### src/rtl/dmem_arbiter.sv
// Round-robin arbiter sharing one single-port data memory between the processor
// load/store path (master 0) and the debug/DMA loader (master 1).
module dmem_arbiter #(
  parameter int unsigned ADDR_W    = 8,
  parameter int unsigned DATA_W    = 8,
  parameter int unsigned MAX_BURST = 4
) (
  input  logic              clk,
  input  logic              reset,
  input  logic              m0_req,
  input  logic              m0_wr,
  input  logic [ADDR_W-1:0] m0_addr,
  input  logic [DATA_W-1:0] m0_wdata,
  output logic              m0_gnt,
  output logic [DATA_W-1:0] m0_rdata,
  output logic              m0_rvalid,
  input  logic              m1_req,
  input  logic              m1_wr,
  input  logic [ADDR_W-1:0] m1_addr,
  input  logic [DATA_W-1:0] m1_wdata,
  output logic              m1_gnt,
  output logic [DATA_W-1:0] m1_rdata,
  output logic              m1_rvalid,
  output logic [ADDR_W-1:0] mem_addr,
  output logic              mem_rd,
  output logic              mem_wr,
  output logic [DATA_W-1:0] mem_wdata,
  input  logic [DATA_W-1:0] mem_rdata
);

  typedef enum logic [1:0] {
    IDLE   = 2'd0,
    GRANT0 = 2'd1,
    GRANT1 = 2'd2
  } state_e;

  localparam logic [3:0] BURST_LIM = 4'(MAX_BURST);

  state_e     state_q, state_d;
  logic       last_q, last_d;
  logic [3:0] cnt_q, cnt_d;
  logic       rv_q, rv_d;
  logic       owner_q, owner_d;
  logic       acc0, acc1;
  logic       at_limit;

  assign acc0     = (state_q == GRANT0) & m0_req;
  assign acc1     = (state_q == GRANT1) & m1_req;
  assign at_limit = (cnt_q + 4'd1) == BURST_LIM;

  always_ff @(posedge clk or negedge reset) begin
    if (!reset) begin
      state_q <= IDLE;
      last_q  <= 1'b1;
      cnt_q   <= '0;
      rv_q    <= 1'b0;
      owner_q <= 1'b0;
    end else begin
      state_q <= state_d;
      last_q  <= last_d;
      cnt_q   <= cnt_d;
      rv_q    <= rv_d;
      owner_q <= owner_d;
    end
  end

  always_comb begin
    state_d = state_q;
    unique case (state_q)
      IDLE: begin
        if (m0_req && m1_req) state_d = last_q ? GRANT0 : GRANT1;
        else if (m0_req)      state_d = GRANT0;
        else if (m1_req)      state_d = GRANT1;
      end
      GRANT0: begin
        if (!m0_req)                 state_d = m1_req ? GRANT1 : IDLE;
        else if (m1_req && at_limit) state_d = GRANT1;
      end
      GRANT1: begin
        if (!m1_req)                 state_d = m0_req ? GRANT0 : IDLE;
        else if (m0_req && at_limit) state_d = GRANT0;
      end
      default: state_d = IDLE;
    endcase

    last_d = last_q;
    if (state_d == GRANT0)      last_d = 1'b0;
    else if (state_d == GRANT1) last_d = 1'b1;

    cnt_d = cnt_q;
    if (state_d != state_q)  cnt_d = '0;
    else if (acc0 || acc1)   cnt_d = cnt_q + 4'd1;

    m0_gnt    = (state_q == GRANT0);
    m1_gnt    = (state_q == GRANT1);
    mem_rd    = 1'b0;
    mem_wr    = 1'b0;
    mem_addr  = '0;
    mem_wdata = '0;
    if (acc0) begin
      mem_rd    = ~m0_wr;
      mem_wr    = m0_wr;
      mem_addr  = m0_addr;
      mem_wdata = m0_wdata;
    end else if (acc1) begin
      mem_rd    = ~m1_wr;
      mem_wr    = m1_wr;
      mem_addr  = m1_addr;
      mem_wdata = m1_wdata;
    end

    // Owner is captured with the read so a grant switch cannot misroute the return.
    rv_d    = mem_rd;
    owner_d = acc1;

    m0_rvalid = rv_q & ~owner_q;
    m1_rvalid = rv_q & owner_q;
    m0_rdata  = m0_rvalid ? mem_rdata : '0;
    m1_rdata  = m1_rvalid ? mem_rdata : '0;
  end

endmodule

### config.mk
export PLATFORM = asap7
export DESIGN_NAME = dmem_arbiter
export DESIGN_NICKNAME = d
export VERILOG_FILES = /design/src/rtl/dmem_arbiter.sv
export SDC_FILE = /design/constraint.sdc
export NUM_CORES = 1
export LEC_CHECK = 0
export ABC_AREA = 1
export BUFFER_PORTS_ARGS = -buffer_cell BUFx3_ASAP7_75t_R
export CAP_MARGIN = 5
export CORE_MARGIN = 1
export CORE_UTILIZATION = 39
export CORNER = WC
export DETAILED_ROUTE_END_ITERATION = 10
export PLACE_DENSITY = 0.78
export RECOVER_POWER = 50
export SYNTH_ARGS = -nofsm -noshare
export SYNTH_HDL_FRONTEND = slang
export SYNTH_SLANG_ARGS = --single-unit
### constraint.sdc
# times in ps, capacitances in fF
create_clock -name clk -period 410 [get_ports clk]
set_input_delay 102.5 -clock clk [delete_from_list [all_inputs] [get_ports clk]]
set_output_delay 102.5 -clock clk [all_outputs]
set_load 0.5 [all_outputs]
==> flow_summary.ini, run 1 <==
[layout]
nNetsFinal = 263
area_growth_pct = 55.6
fin_area_um2 = 23.7
layout.cells.non_filler = 260
antenna-diode-count = 0
drive_above_1_share_pct = 57.4
fillCellCount = 208

[power_and_ir_drop]
ir_drop_v = 0.00191
leakage_nw = 343
cellPowerDensity_nw_per_um2 = 7330

[setup_path]
cp.arrival_ps = 355
worst-path-max-fanout = 4
r2r_cells = 9
crit_type = register to output port
reg2reg_from = state_q[1]
r2r_slack_ps = -0.02
critPathLaunch = state_q[0]
crit_path_start_kind = register
crit-reg2reg-capture = cnt_q[0]
critPathCaptureType = output port
cp.required_ps = 308
endpoint = mem_rd

[floorplanning]
row_count = 22
start_util_pct = 41.3
fp.dieW_um = 8.25
dieArea_um2 = 68.0
dieHeight_um = 8.25
core_area_um2 = 36.9
io_pins = 84

[outcome]
violations = setup timing
status = finished with violations

[clocking]
clk_latency_ps = 58
cts-root-buf = BUFx2
clkTransAtPathRegs_ps = 30
cts_tree = built
htreeDepth = 1
ctsHoldBuffers = 0
numClockSinks = 9
numCtsBuffers = 3
clockBufferDepth = 2

[placement]
place_hpwl_um = 374
placed_area_um2 = 22.7
dp_slack_ps = 11.2
dp.cells = 252
gp_congestion = 0.560
port_buffers = 83

[synth]
synth_cells = 134
syn_area_um2 = 15.2
avgSynthCellArea_um2 = 0.114
yosysWarnings = 1
synth-seq-cells = 9
yosysUniqueCellTypes = 23
ys_seq_area_share_pct = 22.4

[route]
via_count = 1515
wl_um = 423
antenna_left = 0
avgViaCountPerCell = 5.83
wl_per_cell_um = 1.63
dr.pass1.iters = 2
drc = 0
drtIter0Drc = 19

[sta]
period_share_pct = 112
layout_setup_ws_ps = -47.3
slew_violations = 0
hold_viol = 0
clock_skew_ps = 5.65
relSlewSlack_pct = 71.0
rsz0062_at_grt = true
finalSetupViolCount = 19
tightest_slew_ps = 92.7
max_freq_mhz = 2190
hold_slack_ps = 40.0
layout_min_cycle_time_ps = 457

[global_routing]
grtUsageTotal_pct = 7.83
grt_start_max_net_pins = 20
grt_pass1_vias = 1566
grt_remaining_overflow = 0
grt_pass1_wl_um = 686

[min_path]
hold_path_class = primary input to asynchronous set/reset pin

[flow_run]
cap_violations = 0
[final cells by class]
cell class	instances	area, µm²	share of cell area [%]
Timing Repair Buffer	95	8.35	35.3
Multi-Input combinational cell	84	9.23	39.0
Clock buffer	4	0.292	1.23
Tap cell	44	1.28	5.42
Inverter	15	0.714	3.02
Sequential cell	9	3.41	14.4
Tie cell	9	0.394	1.66
[cells by family (layout without fill, tap and decap cells)]
kind of cell	after synthesis	in the layout	synth area share, %
AOI/OAI and AO/OA	33	33	24.2
xor gates and xnor gates	3	3	3.16
buffers and inverters	40	114	17.8
DFF	9	9	22.4
other	1	9	0.287
and+or+nand+nor	48	48	32.1
[worst max-delay path, cell delays in order, from the launching register on]
cell and delay, ps:
DFFASRHQNx1 121, NOR2x2 47, AND3x1 38, AOI21x1 26
OA21x2 39, BUFx3 24
[per-layer routing]
metal | vias to the layer above | global-route usage (%) | wire (µm)
M7 | - | 0 | 0
M6 | 0 | 0 | 0
M5 | 0 | 3.41 | 23
M4 | 20 | 5.90 | 76
M3 | 126 | 15.7 | 189
M2 | 772 | 13.5 | 133
M1 | 597 | - | -
[cells in the mapped netlist]
cell | n | area, µm²
AND2x2 | 11 | 0.962
AND3x1 | 10 | 0.875
AO21x1 | 5 | 0.437
AO32x1 | 16 | 1.87
AOI21x1 | 8 | 0.933
BUFx2 | 21 | 1.53
BUFx3 | 1 | 0.0875
BUFx4f | 1 | 0.117
BUFx6f | 2 | 0.292
DFFASRHQNx1 | 9 | 3.41
INVx1 | 13 | 0.569
INVx2 | 2 | 0.117
NAND2x1 | 8 | 0.700
NAND2x2 | 1 | 0.146
NAND3x1 | 2 | 0.321
NOR2x1 | 9 | 0.787
NOR2x2 | 2 | 0.292
NOR3x1 | 5 | 0.802
OA21x2 | 1 | 0.102
OAI21x1 | 3 | 0.350
TIEHIx1 | 1 | 0.0437
XNOR2x2 | 1 | 0.160
XOR2x2 | 2 | 0.321
[metrics by stage]
stage / util (%) / total power (W) / setup TNS, ps
3_3_place_gp: 61.7 / 0.000148 / 0
6_report: 64.2 / 0.000174 / -733
4_1_cts: 64.0 / 0.000173 / -690
5_1_grt: 64.2 / 0.000181 / -919
2_1_floorplan: - / 0.000122 / -105
3_5_place_dp: 61.7 / 0.000150 / 0
[placed cells by master, fill, tap and decap left out, types with 4 or more instances in the layout]
master	synthesis	routed
AND2x2	11	11
AND3x1	10	10
AO21x1	5	5
AO32x1	16	16
AOI21x1	8	8
BUFx2	21	13
BUFx3	1	83
DFFASRHQNx1	9	9
INVx1	13	11
INVx2	2	4
NAND2x1	8	6
NOR2x1	9	8
NOR3x1	5	5
TIEHIx1	1	9
[worst min-delay path by stage]
stage / depth (start not counted) / start / end
2_1_floorplan: 0 / reset / last_q
3_3_place_gp: 1 / last_q / last_q
3_5_place_dp: 1 / last_q / last_q
4_1_cts: 1 / reset / state_q[1]
5_1_grt: 1 / reset / state_q[1]
6_report: 1 / reset / state_q[1]
[where the power goes]
part            total, W  switching, W  internal (W)
clock network  0.0000147    0.00000706    0.00000766
registers      0.0000302    0.00000616     0.0000241
logic           0.000129     0.0000635     0.0000648
[state kept, by name (all words and copies together) (netlist names)]
register,flops
cnt_q,4
last_q,1
owner_q,1
rv_q,1
state_q,2
[what timing repair did]
item,4_1_cts,5_1_grt
setup endpoints to repair,19,24
setup buffers,4,1
gates resized for setup,6,5
pin swaps,3,0
No activity file was read; power rests on OpenSTA's default activity.
==> inputs of run 2 (changes only) <==
Settings changed: SKIP_LAST_GASP from default to 1.
==> run 2 against run 1 <==
Net effect:
- the run still ends with setup timing unresolved
- sequential cell count unchanged
- via count up 0.92%
- register-to-register slack worse by 7 ps
- first-iteration DRC count rose by 21%
- count of clock-buffer cells in the layout is the same
- critical path depth unchanged
- hold slack got worse by 0.23 ps
- power shrank 0.46%
- fmax increased by 0.50%
- wire length rose by 0.24%
- critical path type unchanged
- critical endpoint unchanged
- largest cell class unchanged
- highest routed layer unchanged
==> flow_summary.ini, run 2 (synthesis gave the netlist of run 1 again) <==
[outcome]
status = finished with violations
violations = setup timing

[floorplanning]
dieHeight_um = 8.25
row_count = 22
fp.dieW_um = 8.25
start_util_pct = 41.3
core_area_um2 = 36.9
dieArea_um2 = 68.0
io_pins = 84

[clocking]
numClockSinks = 9
cts_tree = built
ctsHoldBuffers = 0
cts-root-buf = BUFx2
clk_latency_ps = 58
clkTransAtPathRegs_ps = 30
clockBufferDepth = 2
htreeDepth = 1
numCtsBuffers = 3

[power_and_ir_drop]
ir_drop_v = 0.00191
cellPowerDensity_nw_per_um2 = 7320
leakage_nw = 340

[route]
m4WireLength_um = 77
dr.pass1.iters = 2
via_count = 1529
wl_per_cell_um = 1.63
m3_length_um = 190
drtIter0Drc = 23
top_layer_used = M5
avgViaCountPerCell = 5.88
drc = 0
wl_um = 424
wl_m2_um = 132
antenna_left = 0

[sta]
hold_slack_ps = 39.7
tightest_slew_ps = 91.7
slew_violations = 0
finalSetupViolCount = 20
clock_skew_ps = 5.73
hold_viol = 0
fin_setup_tns_ps = -704
period_share_pct = 111
max_freq_mhz = 2200
layout_min_cycle_time_ps = 455
relSlewSlack_pct = 71.3
layout_setup_ws_ps = -45.1
rsz0062_at_grt = true

[layout]
drive_above_1_share_pct = 57.4
layout_commonest_cell = BUFx3
largest-register = cnt_q
area_growth_pct = 55.1
largest_reg_flops = 4
top_regs = cnt_q: 4 flops, state_q: 2 flops
nNetsFinal = 263
final_cell_mix = BUFx3, AO32x1, BUFx2, AND2x2, INVx1
antenna-diode-count = 0

[global_routing]
grt_remaining_overflow = 0
grt_pass1_wl_um = 686
grt_start_max_net_pins = 20
grtUsageTotal_pct = 7.83
grt_pass1_vias = 1567

[min_path]
hold_path_class = primary input to asynchronous set/reset pin

[placement]
place_hpwl_um = 374
gp_congestion = 0.560
port_buffers = 83

[flow_run]
cap_violations = 0

[setup_path]
cp.arrival_ps = 353
worst-path-max-fanout = 4
crit_path_start_kind = register
crit_type = register to output port
critPathCaptureType = output port
r2r_cells = 9
cp.required_ps = 308
[run 2: changes by cell type in the layout (fill, tap and decap cells not counted)]
cell,before,now
BUFx6f,3,2
BUFx2,13,14
[run 2: area by class of cell]
class / count / area (µm²)
fillers: 207 / 13.3
multi-input cells: 84 / 9.23
repair buffers: 95 / 8.28
flip-flops and latches: 9 / 3.41
well taps: 44 / 1.28
inverters: 15 / 0.714
tie cells: 9 / 0.394
clock buffers: 4 / 0.292
[run 2: worst paths after layout]
| kind | start | to | slack, ps |
|---|---|---|---|
| max | state_q[0] | mem_rd | -45 |
| min | reset | state_q[1] | 40 |
| max reg2reg | state_q[1] | cnt_q[0] | -7 |
| min reg2reg | last_q | last_q | 91 |
| max in group asynchronous | reset | last_q | 328 |
| min in group clk | m1_wr | rv_q | 84 |
[run 2: worst max-delay path, cell delays in order (launching register included)]
cell and delay, ps:
DFFASRHQNx1 120, NOR2x2 46, AND3x1 38, AOI21x1 26, OA21x2 39, BUFx3 24
[run 2: timing repair]
item                       4_1_cts  5_1_grt
gates resized for setup          6        2
setup buffers                    4        1
pin swaps                        3        0
setup endpoints to repair       19       24
[run 2: stage by stage]
| step | std cells | power (W) | cell area [µm²] | util, % | setup WS, ps |
|---|---|---|---|---|---|
| 4_1_cts | 260 | 0.000173 | 23.6 | 64.0 | -46.1 |
| 3_5_place_dp | 252 | 0.000150 | 22.7 | 61.7 | 11.2 |
| 3_3_place_gp | 252 | 0.000148 | 22.7 | 61.7 | 16.4 |
| 2_1_floorplan | 142 | 0.000122 | 15.8 | - | -11.6 |
| 6_report | 260 | 0.000173 | 23.6 | 64.0 | -45.1 |
| 5_1_grt | 260 | 0.000180 | 23.6 | 64.0 | -54.8 |
[run 2: routing by layer]
layer | up-vias | GRT usage, %
M7 | - | 0
M6 | 0 | 0
M5 | 0 | 3.41
M4 | 20 | 5.90
M3 | 130 | 15.7
M2 | 782 | 13.5
M1 | 597 | -
[run 2: report_power, final]
group / total [W] / leakage, nW / internal (W) / switching (W)
registers: 0.0000302 / 18.2 / 0.0000241 / 0.00000609
logic: 0.000128 / 318 / 0.0000640 / 0.0000636
clock network: 0.0000148 / 3.77 / 0.00000766 / 0.00000709
==> inputs of run 3 (changes only) <==
Settings changed: CELL_PAD_IN_SITES_DETAIL_PLACEMENT from default to 2, CELL_PAD_IN_SITES_GLOBAL_PLACEMENT from default to 2, CORE_UTILIZATION 39 to 21, PLACE_DENSITY 0.78 to default, PLACE_DENSITY_LB_ADDON from default to 0.1.
==> run 3 against run 2 <==
Net effect:
- sequential share of layout area is 0.44 points lower
- sequential power decreased by 2%
- cell area grew 3.2%
- critical path type unchanged
- clock power rose by 3%
- final cell count rose by 8.5%
- power increased by 4.6%
- the run still ends with setup timing unresolved
- die area up 63%
==> flow_summary.ini, run 3 (synthesis gave the netlist of run 1 again) <==
[layout]
top_regs = cnt_q: 4 flops, state_q: 2 flops
drive_above_1_share_pct = 57.3
antenna-diode-count = 0
largest-register = cnt_q
nNetsFinal = 267
largest_reg_flops = 4
final_cell_mix = BUFx3, AO32x1, BUFx2, INVx1, AND2x2
area_growth_pct = 60.0
layout.cells.non_filler = 282
layout_commonest_cell = BUFx3

[clocking]
cts-root-buf = BUFx2
htreeDepth = 1
ctsHoldBuffers = 0
numCtsBuffers = 3
clkTransAtPathRegs_ps = 33
clk_latency_ps = 59
clockBufferDepth = 2
cts_tree = built
numClockSinks = 9

[global_routing]
grt_remaining_overflow = 0
grtUsageTotal_pct = 5.79
grt_pass1_vias = 1652
grt_pass1_wl_um = 823
grt_start_max_net_pins = 19

[sta]
layout_setup_ws_ps = -59.0
finalSetupViolCount = 24
tightest_slew_ps = 93.4
relSlewSlack_pct = 70.8
period_share_pct = 114
rsz0062_at_grt = true
layout_min_cycle_time_ps = 469
max_freq_mhz = 2130
slew_violations = 0
clock_skew_ps = 6.21
hold_viol = 0
fin_setup_tns_ps = -1139

[setup_path]
worst-path-max-fanout = 10
slowest_stage = DFFASRHQNx1
critPathCaptureType = output port
crit_path_start_kind = register
cp_cell_sequence = BUFx3, AND3x2, BUFx6f, AO32x1, BUFx3
cp_top_family = flip-flops
critPathBufInv = 3
cpPeakStageDelay_ps = 120
cp.arrival_ps = 367
crit_type = register to output port
crit_top_cell = BUFx3
cp.required_ps = 308
r2r_slack_ps = -28

[flow_run]
cap_violations = 0

[route]
drc = 0
wl_per_cell_um = 1.80
wl_um = 508
avgViaCountPerCell = 5.36
dr.pass1.iters = 3
antenna_left = 0
drtIter0Drc = 26
via_count = 1512

[power_and_ir_drop]
ir_drop_v = 0.00130
cellPowerDensity_nw_per_um2 = 7420
leakage_nw = 344
finalPower_w = 0.000181

[floorplanning]
io_pins = 84
start_util_pct = 21.5
dieHeight_um = 10.5
fp.dieW_um = 10.5
core_area_um2 = 71.0
row_count = 31
dieArea_um2 = 111

[placement]
place_hpwl_um = 441
dp.cells = 271
gp_congestion = 0.523
port_buffers = 83

[outcome]
violations = setup timing
status = finished with violations

[min_path]
hold_path_class = primary input to asynchronous set/reset pin
==> run 3: cell types whose count changed in the layout (fill, tap and decap cells not counted), sizes merged <==
| cell | change |
|---|---|
| BUF | +4 |
==> run 3: where the power goes <==
part / leakage, nW / internal [W] / switching (W)
logic: 322 / 0.0000699 / 0.0000657
clock network: 3.77 / 0.00000767 / 0.00000762
registers: 18.2 / 0.0000240 / 0.00000552
total: 344 / 0.000102 / 0.0000788
==> run 3: what timing repair did <==
action                                  in CTS  in global routing
resized for setup                            6                  1
cloned                                       2                  0
endpoints found under the setup margin      23                 32
setup buffers                                2                  3
pin swaps                                    0                  2
==> run 3: layout make-up <==
| type | instances | area, µm² |
|---|---|---|
| Clock buffer | 4 | 0.292 |
| Fill cell | 493 | 46.6 |
| Inverter | 15 | 0.700 |
| Multi-Input combinational cell | 84 | 9.13 |
| Sequential cell | 9 | 3.41 |
| Tap cell | 62 | 1.81 |
| Tie cell | 9 | 0.394 |
| Timing Repair Buffer | 99 | 8.62 |
==> run 3: per-layer routing <==
layer	GRT usage (%)	wire [µm]
M2	11.5	189
M3	11.4	228
M4	3.75	66
M5	1.61	25
M6	0	0
M7	0	0
==> run 3: worst reg2reg max path: stages (launching register included) <==
cell and delay (ps):
DFFASRHQNx1 120, BUFx3 45, AND3x2 34, BUFx3 34
BUFx2 32, OAI21x1 18, NAND2x2 22, NOR2x2 21
AOI21x1 28, BUFx6f 36, NOR3x1 16
==> run 3: per-stage QoR <==
| step | hold WS (ps) | worst slack [ps] | cell area [µm²] | util (%) |
|---|---|---|---|---|
| CTS | 33.3 | -60.1 | 24.1 | 33.9 |
| global route | 36.6 | -75.5 | 24.3 | 34.3 |
| finish | 39.1 | -59.0 | 24.3 | 34.3 |
| floorplan | 59.7 | -11.6 | 15.8 | - |
| detailed placement | 89.7 | 1.74 | 23.3 | 32.9 |
| global placement | 89.4 | 2.11 | 23.3 | 32.9 |
==> run 3: path summary, 6_finish.rpt <==
check	start	end	depth (start not counted)
max reg2reg	state_q[0]	cnt_q[2]	10
max	state_q[0]	mem_wdata[5]	5
min reg2reg	last_q	last_q	1
min	reset	cnt_q[3]	1
max in group asynchronous	reset	last_q	1
min in group clk	m1_wr	rv_q	3
